===== src/rtl/ula_ctrl_pkg.sv =====
// Shared definitions for the ula command front-end: opcode values,
// FSM state encoding, datapath widths and the golden ALU result function.
package ula_pkg;

  localparam int OP_W  = 4;
  localparam int RES_W = 8;

  localparam logic [OP_W-1:0] OP_ADD = 4'd0;
  localparam logic [OP_W-1:0] OP_SUB = 4'd1;
  localparam logic [OP_W-1:0] OP_MUL = 4'd2;
  localparam logic [OP_W-1:0] OP_DIV = 4'd3;

  typedef enum logic [1:0] {
    ST_IDLE   = 2'd0,
    ST_SETTLE = 2'd1,
    ST_RESP   = 2'd2
  } state_t;

  // Result the ALU is expected to produce; illegal opcodes and divide by
  // zero both yield zero.
  function automatic logic [RES_W-1:0] ula_expected(
    input logic [OP_W-1:0] op,
    input logic [OP_W-1:0] a,
    input logic [OP_W-1:0] b
  );
    logic [RES_W-1:0] ea;
    logic [RES_W-1:0] eb;
    ea = {4'b0, a};
    eb = {4'b0, b};
    case (op)
      OP_ADD:  ula_expected = ea + eb;
      OP_SUB:  ula_expected = ea - eb;
      OP_MUL:  ula_expected = ea * eb;
      OP_DIV:  ula_expected = (b == '0) ? '0 : (ea / eb);
      default: ula_expected = '0;
    endcase
  endfunction

endpackage


===== src/rtl/ula_ctrl_ref_model.sv =====
// Combinational reference for the ula result, used by the optional
// result checker (ULA_CHECK_EN) inside ula_ctrl.
module ula_ref_model
  import ula_pkg::*;
(
  input  logic [OP_W-1:0]  i_op,
  input  logic [OP_W-1:0]  i_a,
  input  logic [OP_W-1:0]  i_b,
  output logic [RES_W-1:0] o_expected
);

  assign o_expected = ula_expected(i_op, i_a, i_b);

endmodule


===== src/rtl/ula_ctrl.sv =====
// Command front-end for the combinational 4-bit ula: registers a command
// onto the ula inputs, waits SETTLE_CYCLES, captures the result with status
// flags and holds it until the consumer takes it.
// Optional macro ULA_CHECK_EN adds a result checker with a saturating
// mismatch counter; without it the checker outputs are tied to zero.
module ula_ctrl
  import ula_pkg::*;
#(
  parameter int SETTLE_CYCLES = 1,
  parameter int ERR_CNT_W     = 8
) (
  input  logic                 clk,
  input  logic                 rst_n,
  input  logic                 cmd_valid,
  output logic                 cmd_ready,
  input  logic [3:0]           cmd_op,
  input  logic [3:0]           cmd_a,
  input  logic [3:0]           cmd_b,
  output logic [3:0]           ula_switchs,
  output logic [3:0]           ula_A,
  output logic [3:0]           ula_B,
  input  logic [7:0]           ula_saida,
  output logic                 rsp_valid,
  input  logic                 rsp_ready,
  output logic [7:0]           rsp_data,
  output logic [3:0]           rsp_op,
  output logic                 rsp_div0,
  output logic                 rsp_neg,
  output logic                 rsp_illegal,
  output logic                 chk_mismatch,
  output logic [ERR_CNT_W-1:0] chk_err_count
);

  // A settle time below one cycle is meaningless; clamp it.
  localparam int SETTLE_EFF = (SETTLE_CYCLES < 1) ? 1 : SETTLE_CYCLES;
  localparam int CNT_W      = $clog2(SETTLE_EFF + 1);
  localparam logic [CNT_W-1:0] CNT_LOAD = CNT_W'(SETTLE_EFF - 1);

  state_t           r_state;
  logic [CNT_W-1:0] r_cnt;
  logic [OP_W-1:0]  r_sh_op;
  logic [OP_W-1:0]  r_sh_a;
  logic [OP_W-1:0]  r_sh_b;
  logic [OP_W-1:0]  r_ula_sw;
  logic [OP_W-1:0]  r_ula_a;
  logic [OP_W-1:0]  r_ula_b;
  logic             r_cmd_ready;
  logic             r_rsp_valid;
  logic [RES_W-1:0] r_rsp_data;
  logic [OP_W-1:0]  r_rsp_op;
  logic             r_rsp_div0;
  logic             r_rsp_neg;
  logic             r_rsp_illegal;

  logic             w_capture;
  logic             w_illegal;
  logic [RES_W-1:0] w_result;

  // Flags and the illegal-op override come from the shadow operands so they
  // do not depend on what the ALU actually returned.
  assign w_capture = (r_state == ST_SETTLE) && (r_cnt == '0);
  assign w_illegal = (r_sh_op > OP_DIV);
  assign w_result  = w_illegal ? '0 : ula_saida;

  // Command/settle/response sequencing with all outputs registered.
  always_ff @(posedge clk) begin
    if (!rst_n) begin
      r_state       <= ST_IDLE;
      r_cnt         <= '0;
      r_sh_op       <= '0;
      r_sh_a        <= '0;
      r_sh_b        <= '0;
      r_ula_sw      <= '0;
      r_ula_a       <= '0;
      r_ula_b       <= '0;
      r_cmd_ready   <= 1'b1;
      r_rsp_valid   <= 1'b0;
      r_rsp_data    <= '0;
      r_rsp_op      <= '0;
      r_rsp_div0    <= 1'b0;
      r_rsp_neg     <= 1'b0;
      r_rsp_illegal <= 1'b0;
    end else begin
      case (r_state)
        ST_IDLE: begin
          if (cmd_valid && r_cmd_ready) begin
            r_sh_op     <= cmd_op;
            r_sh_a      <= cmd_a;
            r_sh_b      <= cmd_b;
            r_ula_sw    <= cmd_op;
            r_ula_a     <= cmd_a;
            r_ula_b     <= cmd_b;
            r_cnt       <= CNT_LOAD;
            r_cmd_ready <= 1'b0;
            r_state     <= ST_SETTLE;
          end
        end
        ST_SETTLE: begin
          if (r_cnt != '0) begin
            r_cnt <= r_cnt - CNT_W'(1);
          end else begin
            r_rsp_valid   <= 1'b1;
            r_rsp_data    <= w_result;
            r_rsp_op      <= r_sh_op;
            r_rsp_div0    <= (r_sh_op == OP_DIV) && (r_sh_b == '0);
            r_rsp_neg     <= (r_sh_op == OP_SUB) && (r_sh_a < r_sh_b);
            r_rsp_illegal <= w_illegal;
            r_state       <= ST_RESP;
          end
        end
        ST_RESP: begin
          if (rsp_ready) begin
            r_rsp_valid <= 1'b0;
            r_cmd_ready <= 1'b1;
            r_state     <= ST_IDLE;
          end
        end
        default: begin
          r_rsp_valid <= 1'b0;
          r_cmd_ready <= 1'b1;
          r_state     <= ST_IDLE;
        end
      endcase
    end
  end

  assign cmd_ready   = r_cmd_ready;
  assign ula_switchs = r_ula_sw;
  assign ula_A       = r_ula_a;
  assign ula_B       = r_ula_b;
  assign rsp_valid   = r_rsp_valid;
  assign rsp_data    = r_rsp_data;
  assign rsp_op      = r_rsp_op;
  assign rsp_div0    = r_rsp_div0;
  assign rsp_neg     = r_rsp_neg;
  assign rsp_illegal = r_rsp_illegal;

`ifdef ULA_CHECK_EN
  logic [RES_W-1:0]     w_expected;
  logic                 w_mismatch;
  logic                 r_chk_mismatch;
  logic [ERR_CNT_W-1:0] r_chk_err_count;

  ula_ref_model u_ref_model (
    .i_op       (r_sh_op),
    .i_a        (r_sh_a),
    .i_b        (r_sh_b),
    .o_expected (w_expected)
  );

  // Illegal opcodes are never counted as mismatches: their data is forced.
  assign w_mismatch = !w_illegal && (ula_saida != w_expected);

  // Mismatch flag is captured with the response; counter saturates.
  always_ff @(posedge clk) begin
    if (!rst_n) begin
      r_chk_mismatch  <= 1'b0;
      r_chk_err_count <= '0;
    end else if (w_capture) begin
      r_chk_mismatch <= w_mismatch;
      if (w_mismatch && (r_chk_err_count != '1)) begin
        r_chk_err_count <= r_chk_err_count + ERR_CNT_W'(1);
      end
    end
  end

  assign chk_mismatch  = r_chk_mismatch;
  assign chk_err_count = r_chk_err_count;
`else
  logic w_unused;
  assign w_unused      = w_capture;
  assign chk_mismatch  = 1'b0;
  assign chk_err_count = '0;
`endif

endmodule


===== config.mk =====
export PLATFORM = asap7
export DESIGN_NAME = ula_ctrl
export DESIGN_NICKNAME = d
export VERILOG_FILES = /design/src/rtl/ula_ctrl_pkg.sv /design/src/rtl/ula_ctrl_ref_model.sv /design/src/rtl/ula_ctrl.sv
export SDC_FILE = /design/constraint.sdc
export NUM_CORES = 1
export LEC_CHECK = 0
export BUFFER_PORTS_ARGS = -buffer_cell BUFx2_ASAP7_75t_R
export CAP_MARGIN = 5
export CORE_MARGIN = 1.5
export CORE_UTILIZATION = 44
export CORNER = BC
export CTS_CLUSTER_DIAMETER = 5
export DETAILED_ROUTE_END_ITERATION = 6
export PLACE_DENSITY = 0.72
export SLEW_MARGIN = 20
export SYNTH_ARGS = -nofsm -noshare
export SYNTH_HDL_FRONTEND = slang
export SYNTH_SLANG_ARGS = --single-unit

===== constraint.sdc =====
# times in ps, capacitances in fF
create_clock -name clk -period 145 [get_ports clk]
set_clock_uncertainty 5 [all_clocks]
set_input_delay 7.25 -clock clk [delete_from_list [all_inputs] [get_ports clk]]
set_output_delay 7.25 -clock clk [all_outputs]
set_load 1 [all_outputs]

Yosys cells after proc, flatten, opt, wreduce, memory -nomap -nowiden
Cells that the tools add are included.
Word-level totals
  ROM bits: 0
  bits in registers: 32
  latch bits: 0
  memories kept: 0
  logic and storage cells: 50
  output and inout port bits: 38
  memory bits (writable): 0
Cells by class
  reduce and logical (&&, ||, !) cells: 12
  add/subtract/negate cells: 1
  muxes and demuxes: 13
  shift operators: 0
  bitwise gates (word level): 3
  multiply operators: 0
  div/mod/pow operators: 0
  equal/unequal tests: 7
  magnitude comparators: 2
Operators with widths (count)
  $reduce_and 3->1: 3
  $mux 8: 1
  $mux 2: 3
  $ne 2x2->1 const B: 3
  $pmux 1 s3: 2
  $pmux 2 s3: 1
  $reduce_and 2->1: 3
  $mux 1: 5
  $eq 4x1->1 const B: 1
  $eq 4x2->1 const B: 1
  $gt 4x2->1 const B: 1
  $logic_not 4->1: 1
  $lt 4x4->1: 1
  $logic_and 1x1->1: 3
  $not 1->1: 3
  $eq 2x1->1 const B: 1
  $eq 2x2->1 const B: 1
  $logic_not 2->1: 1
  $pmux 1 s2: 1
  $reduce_bool 2->1: 1
  $sub 1x1->1 const B: 1

Logic depth before layout (Yosys ltp)
Gate-level depths: netlist of the first run.
  word-level depth: 3
  depth in mapped cells: 5
  depth with buffers taken out: 4

Least setup slack after synthesis of the first run
OpenSTA, ideal clock, no wires.
  kind: register to register
  from: reg r_state[0]
  to: reg r_rsp_div0 (netlist: rsp_div0)
  clock period less this slack: 152.9 ps
  setup time: 14.9 ps
  cell stages (with the launch flop): 6
  arrival time: 133.0 ps
  setup slack: -7.9 ps
  path through: DFFHQNx1 > INVx3 > AND4x1 > BUFx6f > AO32x1 > AND2x4
On the way
  word-level cells in the longest chain between the ends: 2
Ends and longest elaborated chain
  from (decl): RTL line ula_ctrl.sv:39  | state_t r_state;
  from (signal assigned): RTL line ula_ctrl.sv:68  | r_state <= ST_IDLE;
  from (signal assigned): RTL line ula_ctrl.sv:95  | r_state <= ST_SETTLE;
  from (signal assigned): RTL line ula_ctrl.sv:108  | r_state <= ST_RESP;
  $eq 2x1->1: RTL line ula_ctrl.sv:84  | case (r_state)
  $reduce_and 2->1 (no line)
  to (signal assigned): RTL line ula_ctrl.sv:105  | r_rsp_div0 <= (r_sh_op == OP_DIV) && (r_sh_b == '0);
  to (decl): RTL line ula_ctrl.sv:51  | logic r_rsp_div0;
Every way passes these cells.
A chain may end at the register's enable or synchronous reset.

Final worst setup path of the first run
  from: reg r_state[1]
  to: reg r_rsp_data[6] (netlist: rsp_data[6])
On the way
  word-level cells in the longest chain between the ends: 2
Ends and longest elaborated chain
  $eq 2x1->1: RTL line ula_ctrl.sv:84
  $reduce_and 2->1 (no line)
  to (signal assigned): RTL line ula_ctrl.sv:103  | r_rsp_data <= w_result;
  to (decl): RTL line ula_ctrl.sv:49  | logic [RES_W-1:0] r_rsp_data;
Every way passes these cells.

==> results of run 1 <==
-- metrics by stage --
stage / setup slack, ps / util
2_1_floorplan: -7.63 / -
3_3_place_gp: -5.67 / 0.582
3_5_place_dp: -8.32 / 0.582
4_1_cts: -2.42 / 0.667
5_1_grt: -4.52 / 0.673
6_report: -1.59 / 0.673
-- state kept, by name (all words and copies together) (netlist names), 2 cells and up --
register / cells
rsp_op: 4
r_state: 2
ula_B: 4
ula_switchs: 4
rsp_data: 8
ula_A: 4
-- Yosys cell counts --
cell type	count	share of area
AO22x1	9	0.059
AND2x4	1	0.0072
OR4x1	1	0.0051
XOR2x2	1	0.0080
AND3x1	1	0.0043
AND4x1	2	0.010
DFFHQNx1	31	0.45
INVx3	2	0.0072
AND3x4	1	0.010
BUFx6f	3	0.022
AND2x2	9	0.039
AO21x1	18	0.078
INVx1	26	0.056
MAJx2	1	0.0065
AOI211x1	1	0.0087
OR3x1	1	0.0043
NAND2x1	4	0.017
BUFx3	2	0.0087
AO32x1	1	0.0058
BUFx2	12	0.043
OA211x2	18	0.10
BUFx12f	1	0.013
INVx2	4	0.012
TIELOx1	1	0.0022
AO33x2	1	0.0072
AOI21x1	1	0.0058
AND5x1	1	0.0058
-- cells by family (layout without fill, tap and decap cells) --
logic type | after synthesis | count (layout)
buffers and inverters | 50 | 149
AOI/OAI and AO/OA | 49 | 49
DFF | 31 | 31
and+or+nand+nor | 21 | 21
adders and majority gates | 1 | 1
other | 1 | 9
xor gates and xnor gates | 1 | 1
-- worst reg2reg max path: cells and delay by family (launching register included) --
family	cells	stage delay, ps
and+or+nand+nor	2	45
AOI/OAI and AO/OA	1	16
buffers and inverters	2	33
DFF	1	41
-- power by group --
group	total [mW]	internal [mW]	leakage (nW)	switching, mW
clock network	0.159	0.0554	0.261	0.103
logic	0.219	0.131	13.0	0.0878
registers	0.370	0.355	5.03	0.0146
total	0.748	0.542	18.3	0.206
-- per-layer routing --
layer  track usage  part of all wire  routed length [µm]
M2           0.128              0.37                 183
M3           0.137              0.49                 246
M5          0.0182             0.038                  19
M7               0                 0                   0
M4          0.0390              0.10                  51
M6               0                 0                   0
-- path summary, 6_finish.rpt --
check                                         startpoint                  endpoint  cells after the start  slack [ps]
worst min-delay path                           cmd_valid    cmd_ready$_SDFFE_PN1P_                      4           3
worst max-delay path             r_state[1]$_SDFFE_PN0P_  rsp_data[6]$_SDFFE_PN0P_                      5          -2
worst min register to register  rsp_illegal$_SDFFE_PN0P_  rsp_illegal$_SDFFE_PN0P_                      1          35
worst max register to register   r_state[1]$_SDFFE_PN0P_  rsp_data[6]$_SDFFE_PN0P_                      5          -2
-- cell type report --
cell class	instances	area (µm²)
flip-flops and latches	31	9.04
repair buffers	111	8.73
well taps	48	1.40
multi-input cells	72	7.90
clock buffers	6	0.437
fillers	240	14.3
tie cells	9	0.394
inverters	32	1.53
-- what timing repair did --
action	4_1_cts	5_1_grt
gates cloned	1	0
setup buffers	0	1
pin swaps	7	6
endpoints found under the hold margin	22	1
hold buffers	42	1
resized for setup	7	6
setup endpoints to repair	20	22
==> run metrics, run 1 <==
run status=complete, but fails checks; violated checks=setup timing; fin worst setup slack=-1.59 ps; Worst-Skew Late Latency=36 ps; Die Ht=9.76 µm; die width=9.76 µm; crit path capture type=flip-flop; cts bufs inserted=5; unrepaired setup endpoints after global routing=yes; Slowest-stage cell, CP=DFFHQNx1; Worst setup SP type=flip-flop; Cell Chain, Critical Path=BUFx6f, AND4x2, BUFx6f, AO22x2, AND2x2; endpoints failing hold=0; via count=1745; TritonCTS clock tree=done; sequential cell area fraction in the yosys report=0.449; hpwl dp=363 µm; critical path class=flip-flop to flip-flop; Synth Instances=154; nets@finish=286; FF+latch count, synth=31; synthesized area per cell=0.131 µm²; slowest cell delay on critical path=41 ps; clock sinks=31; crit path DAT=170 ps; Placer Congestion=0.522; Layout Cells excl Fill=309; port bufs=52; DRT antenna net count=0; TritonRoute pass-1 iters=2; Pwr Total=0.748 mW; cell family with most CP delay=simple AND/OR/NAND/NOR gates; clock buffer depth=2; largest family of logic cells by synthesized area=compound AO/OA/AOI/OAI gates; CP dominant cell by count=BUFx6f; Crit Path Max Fanout=8; Max Transition Viols Final=0; Tcrit/Tclk final=1.01; Req. time, crit path=169 ps; compound-cell area share of the yosys netlist=0.269; simple-gate portion of the synthesized area=0.104; Starting Density=0.460; Root Buffer Master=BUFx2; minimum clock period after layout=147 ps; routed length per placed instance=1.62 µm; most frequent cells in the layout=BUFx2, DFFHQNx1, INVx1; share of layout cells above drive strength 1=0.628; Tot GR Track Use=0.0663; htree depth=2; P&R area growth vs syn=46.2%; Cell Area, Synth=20.1 µm²; final instance area=29.4 µm²; Rel. slew slack=0.815; setup violators final=12; final hold slack=2.95 ps; final wirelength=501 µm; Worst VDD drop=5.01 mV; Worst Hold Class=input port to flip-flop; PD cells=25400 nW/µm²; Post-DP Area=25.4 µm²; Adder-Cell Fraction of Synth Area=0.00652; largest net degree at the start of global routing=25; GRT Residual Overflow=0; global-route wire length before repair=824 µm; Core Region=43.7 µm²; vias in the first global route=1717; Syn. warnings=1; Die ar.=95.3 µm²; FP Rows=24; post-synthesis xor/xnor area fraction=0.00797; commonest non-fill, non-tap cell in the layout=BUFx2; Cell variety after synth=27; Ant. Diodes=0; placed cells=258; Vias per Instance=5.65; crit path buf inv count=2; fmax=6820 MHz; clock-pin slew on the worst setup and hold paths=20 ps; IO Count=62; leakage power=18.3 nW; Iter 0 DRT Violations=14; Setup TNS=-8.76 ps; max-cap viol count=0; Worst Max-Slew Pin Slew=59.3 ps; DR DRC count=0
Note: power is estimated with default switching activity, not from simulation.
==> run 2, diff against run 1 <==
--- a/config.mk
+++ b/config.mk
@@ -7,11 +7,13 @@
 export LEC_CHECK = 0
 export BUFFER_PORTS_ARGS = -buffer_cell BUFx2_ASAP7_75t_R
 export CAP_MARGIN = 5
+export CORE_ASPECT_RATIO = 1.1
 export CORE_MARGIN = 1.5
 export CORE_UTILIZATION = 44
 export CORNER = BC
 export CTS_CLUSTER_DIAMETER = 5
 export DETAILED_ROUTE_END_ITERATION = 6
+export GPL_TIMING_DRIVEN = 0
 export PLACE_DENSITY = 0.72
 export SLEW_MARGIN = 20
 export SYNTH_ARGS = -nofsm -noshare
==> constraint.sdc (replaced) <==
# times in ps, capacitances in fF
create_clock -name clk -period 134 [get_ports clk]
set_clock_uncertainty 5 [all_clocks]
set_input_delay 6.7 -clock clk [delete_from_list [all_inputs] [get_ports clk]]
set_output_delay 6.7 -clock clk [all_outputs]
set_load 1 [all_outputs]
==> run metrics, run 2 (synthesized netlist as in run 1, its figures left out) <==
Setup TNS=-315 ps (-306 ps); Cell Chain, Critical Path=INVx3, AND4x2, BUFx6f, AO32x1, AND2x4; hpwl dp=366 µm (+0.91%); Tot GR Track Use=0.0675 (+0.00117); WL M2=187 µm (+2.2%); clock buffer depth=2 (unchanged); clock-pin slew on the worst setup and hold paths=21 ps (about the same); Ant. Diodes=0 (unchanged); P&R area growth vs syn=55.2%; Core Region=43.4 µm² (-0.83%); worst setup path endpoint=rsp_div0$_SDFFE_PN0P_; via count=1800 (+3.2%); RR Startpoint=r_state[0]$_SDFFE_PN0P_; IO Count=62 (unchanged); Worst Hold Class=input port to flip-flop; Vias per Instance=5.50 (-2.5%); PD cells=28500 nW/µm² (+12%); crit path buf inv count=2 (unchanged); violated checks=setup timing; DRT antenna net count=0 (unchanged); Max Transition Viols Final=0 (unchanged); placed cells=264 (+2.3%); final-layout fill cell count=230 (-4.2%); die width=9.45 µm (-3.2%); Die ar.=95.4 µm² (about the same); crit path DAT=176 ps (+5 ps); Tcrit/Tclk final=1.14 (+0.127); Layout Cells excl Fill=327 (+5.8%); Crit Path Max Fanout=6 (-2); TritonCTS clock tree=done; Req. time, crit path=157 ps (-11 ps); Placer Congestion=0.538 (+3.1%); crit path capture type=flip-flop; vias in the first global route=1784 (+3.9%); fmax=6560 MHz (-3.9%); clock sinks=31 (unchanged); endpoints failing hold=0 (unchanged); most frequent cells in the layout=BUFx2, DFFHQNx1, INVx1; port bufs=52 (unchanged); TritonRoute pass-1 iters=4 (+2); M3 wire len=252 µm (+2.4%); Iter 0 DRT Violations=27 (+13); Starting Density=0.464 (+0.00386); final wirelength=518 µm (+3.4%); Critical path origin=r_state[0]$_SDFFE_PN0P_; routed length per placed instance=1.58 µm (-2.3%); critical path class=flip-flop to flip-flop; Worst R2R Path Depth=5 (unchanged); share of layout cells above drive strength 1=0.632 (+0.00342); slowest cell delay on critical path=46 ps (+5 ps); Stages on worst setup path=5 (unchanged); Worst-Skew Late Latency=38 ps (about the same); cts bufs inserted=5 (unchanged); worst r2r dst=rsp_div0$_SDFFE_PN0P_; max-cap viol count=0 (unchanged); Root Buffer Master=BUFx2; largest net degree at the start of global routing=11 (-56%); final hold slack=1.33 ps (-1.61 ps); Die Ht=10.1 µm (+3.4%); global-route wire length before repair=815 µm (-1.1%); htree depth=2 (unchanged); unrepaired setup endpoints after global routing=yes; reg-to-reg slack, setup=-19 ps (-17 ps); M4 routed WL=54 µm (+5.9%); GRT Residual Overflow=0 (unchanged); Worst Max-Slew Pin Slew=32.8 ps (-26.5 ps); Largest register FFs=8 (unchanged); Slowest-stage cell, CP=DFFHQNx1; nets@finish=301 (+5.2%); leakage power=20.0 nW (+9.2%); setup violators final=23 (+11); run status=complete, but fails checks; commonest non-fill, non-tap cell in the layout=BUFx2; Rel. slew slack=0.897 (+0.0828); minimum clock period after layout=153 ps (+5.94 ps); fin worst setup slack=-18.5 ps (-16.9 ps); FP Rows=25 (+4.2%); DR DRC count=0 (unchanged); Worst setup SP type=flip-flop; Worst VDD drop=6.33 mV (+26%); cell family with most CP delay=simple AND/OR/NAND/NOR gates
==> run 2: worst register-to-register path: stages, from the launching register on <==
cell	delay (ps)
DFFHQNx1	46
INVx3	13
AND4x2	32
BUFx6f	15
AO32x1	19
AND2x4	14
==> run 2: repair_timing <==
action,4_1_cts,5_1_grt
pin swaps,4,12
hold buffers,42,0
hold endpoints to repair,23,0
resized for setup,7,8
gates cloned,1,1
setup buffers,6,7
setup endpoints to repair,26,30
==> run 2: final cells by class <==
class / count / area, µm² / area share
sequential: 31 / 9.04 / 0.289
timing repair buffer: 108 / 8.33 / 0.266
multi-input combinational: 72 / 7.92 / 0.253
buffer: 18 / 1.87 / 0.0597
inverter: 32 / 1.53 / 0.0490
tap: 50 / 1.46 / 0.0467
clock buffer: 7 / 0.714 / 0.0229
tie: 9 / 0.394 / 0.0126
==> run 2: stage by stage <==
| step | util | total power [mW] | setup WS, ps | area [µm²] |
|---|---|---|---|---|
| floorplan | - | 0.557 | -18.6 | 20.5 |
| global placement | 0.595 | 0.611 | -23.8 | 25.8 |
| detailed placement | 0.595 | 0.614 | -25.5 | 25.8 |
| CTS | 0.700 | 0.878 | -17.5 | 30.4 |
| global route | 0.720 | 0.916 | -22.9 | 31.2 |
| finish | 0.720 | 0.892 | -18.5 | 31.2 |
==> run 2: per-layer routing <==
layer	GRT usage	part of all wire	vias up
M3	0.147	0.49	127
M2	0.126	0.36	900
M5	0.0206	0.044	0
M6	0	0	0
M7	0	0	-
M4	0.0335	0.10	32
M1	-	-	741
==> run 2: how the worst min path moves through the flow <==
stage | cells past startpoint | end | startpoint | slack, ps
after floorplan | 2 | r_state[1]$_SDFFE_PN0P_ | rsp_ready | 9
final | 4 | rsp_data[0]$_SDFFE_PN0P_ | ula_saida[0] | 1
after detailed placement | 3 | r_state[1]$_SDFFE_PN0P_ | rsp_ready | 23
after global placement | 3 | r_state[1]$_SDFFE_PN0P_ | rsp_ready | 23
after CTS | 4 | rsp_data[0]$_SDFFE_PN0P_ | ula_saida[0] | 0.4
after global routing | 4 | rsp_data[0]$_SDFFE_PN0P_ | ula_saida[0] | 0.4
==> run 2: where the power goes <==
part / switching [mW] / internal (mW)
logic: 0.100 / 0.156
registers: 0.0160 / 0.384
clock network: 0.117 / 0.118
total: 0.234 / 0.658
